File: config.mk
export PLATFORM = asap7
export DESIGN_NAME = mult_seq_ctrl
export DESIGN_NICKNAME = d
export VERILOG_FILES = /design/src/rtl/mult_seq_ctrl.sv
export SDC_FILE = /design/constraint.sdc
export NUM_CORES = 1
export LEC_CHECK = 0
export BUFFER_PORTS_ARGS = -buffer_cell BUFx2_ASAP7_75t_R
export CAP_MARGIN = 20
export CORE_AREA = 1 1 5.1 5.3
export CORNER = WC
export DETAILED_ROUTE_END_ITERATION = 7
export DIE_AREA = 0 0 6.1 6.3
export PLACE_DENSITY = 0.71
export SLEW_MARGIN = 10
export SYNTH_ARGS = -nofsm -noshare
export SYNTH_HDL_FRONTEND = slang
export SYNTH_SLANG_ARGS = --single-unit
File: constraint.sdc
# times in ps, capacitances in fF
create_clock -name Clk -period 410 [get_ports Clk]
set_input_delay 41 -clock Clk [delete_from_list [all_inputs] [get_ports Clk]]
set_output_delay 41 -clock Clk [all_outputs]
set_load 1 [all_outputs]
File: src/rtl/mult_seq_ctrl.sv
// Control FSM for the signed shift-add multiplier: clears/loads the X/A/B
// datapath, then runs WIDTH add/shift iterations (subtract on the last one).
module mult_seq_ctrl #(
    parameter int WIDTH = 8
) (
    input  logic Clk,
    input  logic Reset_n,
    input  logic Run,
    input  logic ClearA_LoadB,
    input  logic M,
    output logic Clr_Ld,
    output logic Clr_XA,
    output logic Add,
    output logic Sub,
    output logic Shift,
    output logic Busy
);

    localparam int CW = $clog2(WIDTH) + 1;

    localparam logic [2:0] S_IDLE  = 3'd0;
    localparam logic [2:0] S_CLR   = 3'd1;
    localparam logic [2:0] S_ADD   = 3'd2;
    localparam logic [2:0] S_SHIFT = 3'd3;
    localparam logic [2:0] S_HOLD  = 3'd4;

    localparam logic [CW-1:0] LAST = CW'(WIDTH - 1);

    logic [2:0]    state_q, state_d;
    logic [CW-1:0] count_q, count_d;

    always_comb begin
        // NOTE: every output and next-state value gets a default first so no
        // path through the case leaves a signal unassigned (which infers a latch).
        state_d = state_q;
        count_d = count_q;
        Clr_Ld  = 1'b0;
        Clr_XA  = 1'b0;
        Add     = 1'b0;
        Sub     = 1'b0;
        Shift   = 1'b0;
        Busy    = 1'b0;

        case (state_q)
            S_IDLE: begin
                // Run wins over a simultaneous load request; a held reset
                // keeps the level-sensitive load strobe quiet.
                if (Run) begin
                    state_d = S_CLR;
                end else begin
                    Clr_Ld = ClearA_LoadB & Reset_n;
                end
            end
            S_CLR: begin
                Clr_XA  = 1'b1;
                Busy    = 1'b1;
                count_d = '0;
                state_d = S_ADD;
            end
            S_ADD: begin
                Busy    = 1'b1;
                Add     = M & (count_q != LAST);
                Sub     = M & (count_q == LAST);
                state_d = S_SHIFT;
            end
            S_SHIFT: begin
                Shift = 1'b1;
                Busy  = 1'b1;
                // The counter is parked at zero on the last iteration so it
                // never holds a value beyond WIDTH-1 while waiting in HOLD.
                if (count_q == LAST) begin
                    count_d = '0;
                    state_d = S_HOLD;
                end else begin
                    count_d = count_q + 1'b1;
                    state_d = S_ADD;
                end
            end
            S_HOLD: begin
                if (!Run) begin
                    state_d = S_IDLE;
                end
            end
            default: begin
                state_d = S_IDLE;
                count_d = '0;
            end
        endcase
    end

    always_ff @(posedge Clk) begin
        // NOTE: state registers use non-blocking assignments so every flop
        // samples the pre-edge values regardless of statement order.
        if (!Reset_n) begin
            state_q <= S_IDLE;
            count_q <= '0;
        end else begin
            state_q <= state_d;
            count_q <= count_d;
        end
    end

endmodule

# Word-level counts from Yosys, hierarchy flattened
# Index checks and enable logic that the tools add are counted.
# word_totals
ff_bits	7
in_bits	5
# op_classes
n_addsub	1
eq_ne	8
muxes	13
bitwise_logic	3
n_reduce_logical	4
# op_table
cell	n
$pmux 3 s5	1
$mux 3	3
$pmux 4 s2	1
$mux 1	7
$eq 3x2->1 const B	2
$reduce_or 3->1	2
$add 4x1->4 const B	1
$eq 4x3->1 const B	1
$mux 4	1
$ne 2x2->1 const B	2
$ne 4x3->1 const B	1
$and 1x1->1	3
$eq 3x1->1 const B	1
$eq 3x3->1 const B	1
$logic_not 3->1	1
$reduce_and 2->1	1

# Logic depth before layout (Yosys ltp)
# Gate-level depths: netlist (run 1).
# logic_depth
depth_word	3
depth_mapped	5

# Worst setup path after synthesis (run 1)
# OpenSTA, ideal clock, no wires.
# synth_path
path_type	register -> output
from	reg state_q[1]
to	out Sub
arrival_ps	239.2
required_ps	369.0
path_slack_ps	129.8
stages_incl_launch_ff	4
n_path_buf	0
cell_sequence	DFFHQNx1 INVx3 AND4x2 AND4x1
# synth_between
elab_chain_cells	2
# synth_lines
element	line_no	text
from (decl)	29	logic [2:0] state_q, state_d;
from (signal assigned)	98	state_q <= state_d;
$eq 3x2->1	44	case (state_q)
$mux 1	44	
to (decl)	14	output logic Sub,
# Every way passes these cells.

# Final worst setup path (run 1)
# Same ends and word-level chain as after synthesis.

==> results.ini, run 1 <==
[sta]
fin_crit_ps = 379
worst_slew_pin_slew_ps = 130
fmax_ghz = 2.64
maxSlewViolCount = 0
period_share_pct = 92.5
slew_headroom_pct = 59.5
setup_tns_ps = 0
grt_setup_unrepaired = no
setup_viol = 0
final.setup_skew_ps = 3.62
hold_violations = 0

[yosys]
synth_top_area_share_pct = 32.3
syn_inst = 52
yosysWarnings = 1
ys_types = 19
syn_area_um2 = 6.31
synth_seq_area_share_pct = 32.3
synth_flop_cell = DFFHQNx1
ys_ff_latch = 7
synth_area_leader_cell = DFFHQNx1
avgSynthCellArea_um2 = 0.121
synth.area.top_cells = DFFHQNx1, AND5x1, OA21x2
synthesis.nets = 57
synthArstFlopShare_pct = 0

[setup_path]
start_kind = flop
setup.worst_path.end_class = output pin
critical_path_class = reg -> out
cp.required_ps = 369
crit_arrival_ps = 338
reg2reg_from = state_q[0]
r2r_cells = 3
crit_fanout = 6
r2r-end = count_q[1]
worst-r2r-setup-slack_ps = 113

[routing]
vias = 479
wl_per_cell_um = 1.23
drt_iter0_drc = 15
drc = 0
routed_via_density = 5.21
drt-total-wl_um = 113
dr_wl_m4_um = 12
wl_m2_um = 45
dr.pass1.iters = 2
antenna_left = 0
wl_m3_um = 50

[floorplan]
core_um2 = 16.4
rows = 15
start_util_pct = 38.5
die_area_um2 = 38.4
die_y_um = 6.30
die_x_um = 6.10
ioPinCount = 11

[global_route]
grt_usage_pct = 3.90
grt_pass1_wl_um = 181
grt_max_degree = 13
grt_overflow = 0
grt_pass1_vias = 457

[cells_and_area]
final_cell_mix = BUFx2, INVx1, DFFHQNx1
design_area_um2 = 7.73
fin_cells = 92
drive_above_1_share_pct = 51.6
fin_nets = 68
diodes = 0
layout_commonest_cell = BUFx2
area_delta_synth_final_pct = 22.4

[pwr]
peakVddDrop_mv = 1.65
p_leak_nw = 95.6
power.density_nw_per_um2 = 4670
fin_total_pwr_uw = 36.1

[min_path]
hold_end = state_q[0]
hold_depth = 2
hold_class = in -> reg
worstHoldStart = Run

[clock_network]
cts.clk_slew.worst_paths_ps = 23
clkLatencyLatePin_ps = 55
cts_root_buf = BUFx2
cts_buffer_depth = 2
cts_tree = built
cts_buffers = 3
clkSinkCount = 7
cts_hold_buf = 0
htreeDepth = 1
post-cts-setup-buffers = 0
cts.repair.resized = 0

[placed_design]
routabilityCongestion = 0.458
place_inst = 88
place_area_um2 = 7.44
portBuffers = 10
place_hpwl_um = 83.3

[run_status]
status = completed

[run]
drv_cap = 0

logic make-up after synthesis:
kind of cell | after synthesis | share of synthesized area [%]
flops | 7 | 32.3
simple gates | 24 | 38.1
buf+inv | 13 | 14.8
compound gates | 8 | 14.8
power by group:
| group | leakage, nW | switching, mW | internal [mW] |
|---|---|---|---|
| Sequential | 18.2 | 0.00120 | 0.0166 |
| Clock | 3.77 | 0.00576 | 0.00762 |
| Combinational | 73.7 | 0.00200 | 0.00287 |
worst max-delay path by stage:
stage                     depth (start not counted)  startpoint  slack [ps]  end
after floorplan                                   3  state_q[1]         130  Sub
after global placement                            3  state_q[2]          98  Sub
after detailed placement                          4  state_q[1]          94  Sub
after CTS                                         4  state_q[1]          30  Sub
after global routing                              4  state_q[1]          22  Sub
final                                             4  state_q[1]          31  Sub
final cells by class:
cell class | instances | area [um^2]
multi-input cells | 32 | 3.34
fillers | 96 | 8.68
repair buffers | 10 | 0.729
flip-flops and latches | 7 | 2.04
inverters | 9 | 0.452
well taps | 30 | 0.875
clock buffers | 4 | 0.292
cell usage after synthesis (2+ instances only):
cell type / instances
OR3x1: 2
AND2x2: 3
AND3x1: 4
AO21x1: 2
OA21x2: 4
BUFx6f: 2
INVx3: 2
AND5x1: 4
AND4x1: 3
INVx1: 7
AND4x2: 3
OR2x2: 3
DFFHQNx1: 7
worst max-delay path, stage by stage, from the launching register on:
cell	delay, ps
DFFHQNx1	119
INVx3	31
AND4x2	57
AND4x1	46
BUFx2	29
per-layer routing:
layer / GRT usage (%) / share of wire, %
M7: 0 / 0
M6: 0 / 0
M5: 1.41 / 2.7
M4: 3.67 / 11
M3: 6.75 / 44
M2: 7.67 / 40
metrics by stage:
| step | setup slack (ps) | hold WS [ps] | utilization, % |
|---|---|---|---|
| 5_1_grt | 21.5 | 24.4 | 47.1 |
| 2_1_floorplan | 130 | 58.2 | - |
| 3_3_place_gp | 97.7 | 89.0 | 45.3 |
| 3_5_place_dp | 94.4 | 88.0 | 45.3 |
| 4_1_cts | 29.8 | 25.7 | 47.1 |
| 6_report | 30.7 | 26.4 | 47.1 |
state kept, by name, summed over array words and instances (netlist names):
signal	count
state_q	3
count_q	4
(Power assumes the default switching activity.)
==> run 2, diff against run 1 <==
--- a/config.mk
+++ b/config.mk
@@ -7,3 +7,2 @@
 export LEC_CHECK = 0
-export BUFFER_PORTS_ARGS = -buffer_cell BUFx2_ASAP7_75t_R
 export CAP_MARGIN = 20
@@ -13,3 +12,4 @@
 export DIE_AREA = 0 0 6.1 6.3
-export PLACE_DENSITY = 0.71
+export DONT_BUFFER_PORTS = 1
+export PLACE_DENSITY = 0.65
 export SLEW_MARGIN = 10
==> constraint.sdc (replaced) <==
# times in ps, capacitances in fF
create_clock -name Clk -period 483 [get_ports Clk]
set_input_delay 24.15 -clock Clk [delete_from_list [all_inputs] [get_ports Clk]]
set_output_delay 24.15 -clock Clk [all_outputs]
set_load 1 [all_outputs]
==> run 2 against run 1 <==
- sequential power shrank 15%
- non-clock buffer count down 7
- critical endpoint unchanged
- critical path depth down 1
- clock power is 14% lower
- highest routed layer unchanged
==> results.ini, run 2 (synthesis results as in run 1) <==
[run_status]
status = completed

[floorplan]
die_y_um = 6.30
ioPinCount = 11
core_um2 = 16.4
die_x_um = 6.10
die_area_um2 = 38.4
rows = 15
start_util_pct = 38.5

[routing]
drt_iter0_drc = 17
vias = 471
drt-total-wl_um = 115
wl_per_cell_um = 1.35
drc = 0
antenna_left = 0
dr.pass1.iters = 2
routed_via_density = 5.54

[clock_network]
cts_root_buf = BUFx2
htreeDepth = 1
cts_buffers = 3
cts_tree = built
cts.repair.resized = 0
cts_buffer_depth = 2
clkSinkCount = 7
cts.clk_slew.worst_paths_ps = 23
clkLatencyLatePin_ps = 55

[sta]
fin_crit_ps = 343
hold_violations = 0
grt_setup_unrepaired = no
maxSlewViolCount = 0
worst_slew_pin_slew_ps = 130
slew_headroom_pct = 59.3
finalWorstSetupSlack_ps = 140
final.setup_skew_ps = 3.15
setup_tns_ps = 0
setup_viol = 0
whs_ps = 3.86
period_share_pct = 70.9
fmax_ghz = 2.92

[cells_and_area]
fin_nets = 61
drive_above_1_share_pct = 45.5
nFillCells = 101
design_area_um2 = 7.22
top_register = count_q
final_core_utilization_pct = 44.0
regArea_um2 = 2.04
largest_reg_flops = 4
area_delta_synth_final_pct = 14.3
fin_cells = 85
diodes = 0
final_cell_mix = INVx1, BUFx2, DFFHQNx1
largestRegisters = count_q (4), state_q (3)
multi_input_area_um2 = 3.34

[setup_path]
crit_arrival_ps = 319
start_kind = flop
worst-r2r-setup-slack_ps = 192
setup.worst_path.end_class = output pin
r2r-end = count_q[2]
reg2reg_from = state_q[2]
crit_fanout = 6
critical_path_class = reg -> out
cp.required_ps = 459
r2r_cells = 3

[global_route]
grt_pass1_vias = 434
grt_overflow = 0
grt_pass1_wl_um = 179
grt_max_degree = 13
grt_usage_pct = 3.87

[pwr]
p_leak_nw = 84.0
peakVddDrop_mv = 1.05
power.density_nw_per_um2 = 4150
fin_total_pwr_uw = 29.9

[placed_design]
place_area_um2 = 6.71
dp_slack_ps = 189
portBuffers = 0
place_hpwl_um = 81.4
routabilityCongestion = 0.458
place_inst = 78

[min_path]
worstHoldStart = Run
hold_class = in -> reg
hold_end = state_q[2]
hold_depth = 2

[run]
drv_cap = 0

run 2: cell type report:
class                      count  share of cell area [%]
clock buffer                   4                    4.04
inverter                       9                    6.26
multi-input combinational     32                    46.3
sequential                     7                    28.3
tap                           30                    12.1
timing repair buffer           3                    3.03
run 2: timing repair:
action / in CTS / in global routing
endpoints found under the hold margin: 6 / 1
setup buffers: 0 / 0
hold buffers: 2 / 1
run 2: worst max-delay path: stages, from the launching register on:
cell and delay, ps:
DFFHQNx1 119, INVx3 32, AND4x2 57, AND4x1 53
run 2: worst max path at each step:
stage                           from          to
final                     state_q[1]         Sub
after global placement    state_q[2]  count_q[2]
after global routing      state_q[1]         Sub
after floorplan           state_q[1]  count_q[1]
after CTS                 state_q[1]         Sub
after detailed placement  state_q[0]  count_q[1]
run 2: metal layers:
| layer | global-route usage (%) | routed length, um |
|---|---|---|
| M2 | 7.57 | 40 |
| M3 | 6.83 | 50 |
| M4 | 4.24 | 23 |
| M5 | 0.653 | 1 |
| M6 | 0 | 0 |
| M7 | 0 | 0 |
run 2: power by group:
| group | switching, mW | total, mW | internal (mW) |
|---|---|---|---|
| Combinational | 0.00140 | 0.00332 | 0.00185 |
| Sequential | 0.00103 | 0.0151 | 0.0141 |
| Clock | 0.00505 | 0.0115 | 0.00647 |
==> run 3, diff against run 2 <==
ABC_AREA = 1   (was not set)
CORE_AREA = not set   (was 1 1 5.1 5.3)
CORE_MARGIN = 1   (was not set)
CORE_UTILIZATION = 40   (was not set)
DIE_AREA = not set   (was 0 0 6.1 6.3)
PLACE_DENSITY = 0.69   (was 0.65)
clock period = 290 ps   (was 483 ps; I/O delays follow)
==> run 3 against run 2 <==
- power increased by 110%
- register-to-register slack got worse by 170 ps
- combinational power rose to 3.5 times the previous value
- first-iteration DRC count shrank 59%
- flip-flop and latch count is the same
- sequential power increased by 65%
- clock power rose by 140%
- critical path depth stayed put
- critical path type unchanged
- highest routed layer unchanged
==> results.ini, run 3 <==
[setup_path]
start_kind = flop
r2r-end = count_q[2]
crit_arrival_ps = 271
critical_path_class = reg -> out
r2r_cells = 4
reg2reg_from = state_q[0]
setup.worst_path.end_class = output pin
crit_fanout = 4
cp.required_ps = 276
worst-r2r-setup-slack_ps = 22

[sta]
fin_crit_ps = 286
whs_ps = 18.7
grt_setup_unrepaired = yes
maxSlewViolCount = 0
fmax_ghz = 3.50
worst_slew_pin_slew_ps = 108
finalWorstSetupSlack_ps = 4.27
setup_viol = 0
period_share_pct = 98.5
hold_violations = 0
final.setup_skew_ps = 3.48
slew_headroom_pct = 66.3
setup_tns_ps = 0

[routing]
wl_per_cell_um = 1.11
drc = 0
antenna_left = 0
routed_via_density = 4.98
vias = 528
drt_iter0_drc = 7
dr.pass1.iters = 2
drt-total-wl_um = 118

[clock_network]
cts_tree = built
cts_root_buf = BUFx2
cts_buffers = 3
cts_buffer_depth = 2
htreeDepth = 1
cts.clk_slew.worst_paths_ps = 24
clkSinkCount = 7
clkLatencyLatePin_ps = 55

[cells_and_area]
drive_above_1_share_pct = 50.0
nFillCells = 95
top_register = count_q
final_cell_mix = BUFx2, NAND2x1, AOI21x1, INVx1, DFFHQNx1
diodes = 0
largest_reg_flops = 4
largestRegisters = count_q (4), state_q (3)
fin_nets = 82
area_delta_synth_final_pct = 29.2
layout_commonest_cell = BUFx2

[placed_design]
portBuffers = 0
place_hpwl_um = 87.1
routabilityCongestion = 0.477
dp_slack_ps = 28.8

[run_status]
status = completed

[yosys]
synthesis.nets = 64
yosysWarnings = 1
synth.area.top_cells = DFFHQNx1, NAND2x1, AOI21x1
synth_area_leader_cell = DFFHQNx1
ys_ff_latch = 7
ys_types = 22
syn_area_um2 = 7.33
synth_top_area_share_pct = 27.8
synth_seq_area_share_pct = 27.8
avgSynthCellArea_um2 = 0.124
synth_flop_cell = DFFHQNx1
synth_common_cells = NAND2x1, AOI21x1, DFFHQNx1, INVx1
synthArstFlopShare_pct = 0
syn_inst = 59
synthMostInstantiatedCell = NAND2x1

[global_route]
grt_pass1_wl_um = 207
grt_overflow = 0
grt_pass1_vias = 526
grt_usage_pct = 4.12
grt_max_degree = 7

[pwr]
peakVddDrop_mv = 2.34
p_leak_nw = 115
power.density_nw_per_um2 = 6790

[floorplan]
rows = 15
die_x_um = 6.28
die_y_um = 6.28
core_um2 = 17.1
die_area_um2 = 39.5
start_util_pct = 43.0
ioPinCount = 11

[min_path]
worstHoldStart = Reset_n
hold_depth = 2
hold_end = state_q[0]
hold_class = in -> reg

[run]
drv_cap = 0

==> run 3: cell types whose count changed after synthesis, sizes merged, moves of 4 or more <==
cell / delta
AOI21: +7
AND5: -4
AND4: -6
NAND2: +13
==> run 3: report_power, final <==
part	internal, mW	switching [mW]	leakage, nW
clock network	0.0194	0.00856	7.07
registers	0.0239	0.00105	19.4
logic	0.00485	0.00652	88.5
==> run 3: critical path, cell delays in order, from the launching register on <==
cell and delay (ps):
DFFHQNx2 99, INVx3 15, OR4x2 81, NOR2x2 20
==> run 3: layout make-up <==
| type | instances | area [um^2] | area share, % |
|---|---|---|---|
| Timing Repair Buffer | 16 | 1.20 | 12.6 |
| Multi-Input combinational cell | 38 | 4.29 | 45.2 |
| Inverter | 11 | 0.627 | 6.62 |
| Sequential cell | 7 | 2.07 | 21.8 |
| Tap cell | 30 | 0.875 | 9.23 |
| Clock buffer | 4 | 0.423 | 4.46 |
==> run 3: cells by family (layout without fill, tap and decap cells) <==
| group | Yosys count | after routing | synth area share, % |
|---|---|---|---|
| simple gates | 26 | 26 | 38.4 |
| buf+inv | 14 | 31 | 14.5 |
| compound gates | 12 | 12 | 19.3 |
| flops | 7 | 7 | 27.8 |
==> run 3: stage by stage <==
step / power, mW / std cells / util, % / area, um^2
floorplan: 0.0358 / 59 / - / 7.33
global placement: 0.0346 / 89 / 46.8 / 7.99
detailed placement: 0.0347 / 89 / 46.8 / 7.99
CTS: 0.0642 / 105 / 54.8 / 9.35
global route: 0.0661 / 106 / 55.6 / 9.48
finish: 0.0644 / 106 / 55.6 / 9.48
==> run 3: how the worst max path moves through the flow <==
stage | startpoint | to | slack, ps | cells after the start
after floorplan | count_q[0] | state_q[2] | 38 | 5
after global placement | count_q[0] | state_q[2] | 29 | 5
after detailed placement | count_q[0] | state_q[2] | 29 | 5
after CTS | count_q[2] | Sub | 3 | 5
after global routing | state_q[0] | Sub | -5 | 3
final | state_q[0] | Add | 4 | 3
==> run 3: per-layer routing <==
metal / routed length [um] / GRT usage, % / share of wire (%) / up-vias
M3: 59 / 8.27 / 50 / 20
M6: 0 / 0 / 0 / 0
M7: 0 / 0 / 0 / -
M1: - / - / - / 217
M2: 43 / 7.82 / 36 / 281
M5: 7 / 1.37 / 5.9 / 0
M4: 7 / 2.68 / 5.9 / 10
==> run 3: repair_timing <==
action	4_1_cts	5_1_grt
pin swaps	1	0
hold endpoints to repair	5	0
resized for setup	2	1
hold buffers	2	0
setup endpoints to repair	4	3
setup buffers	10	1
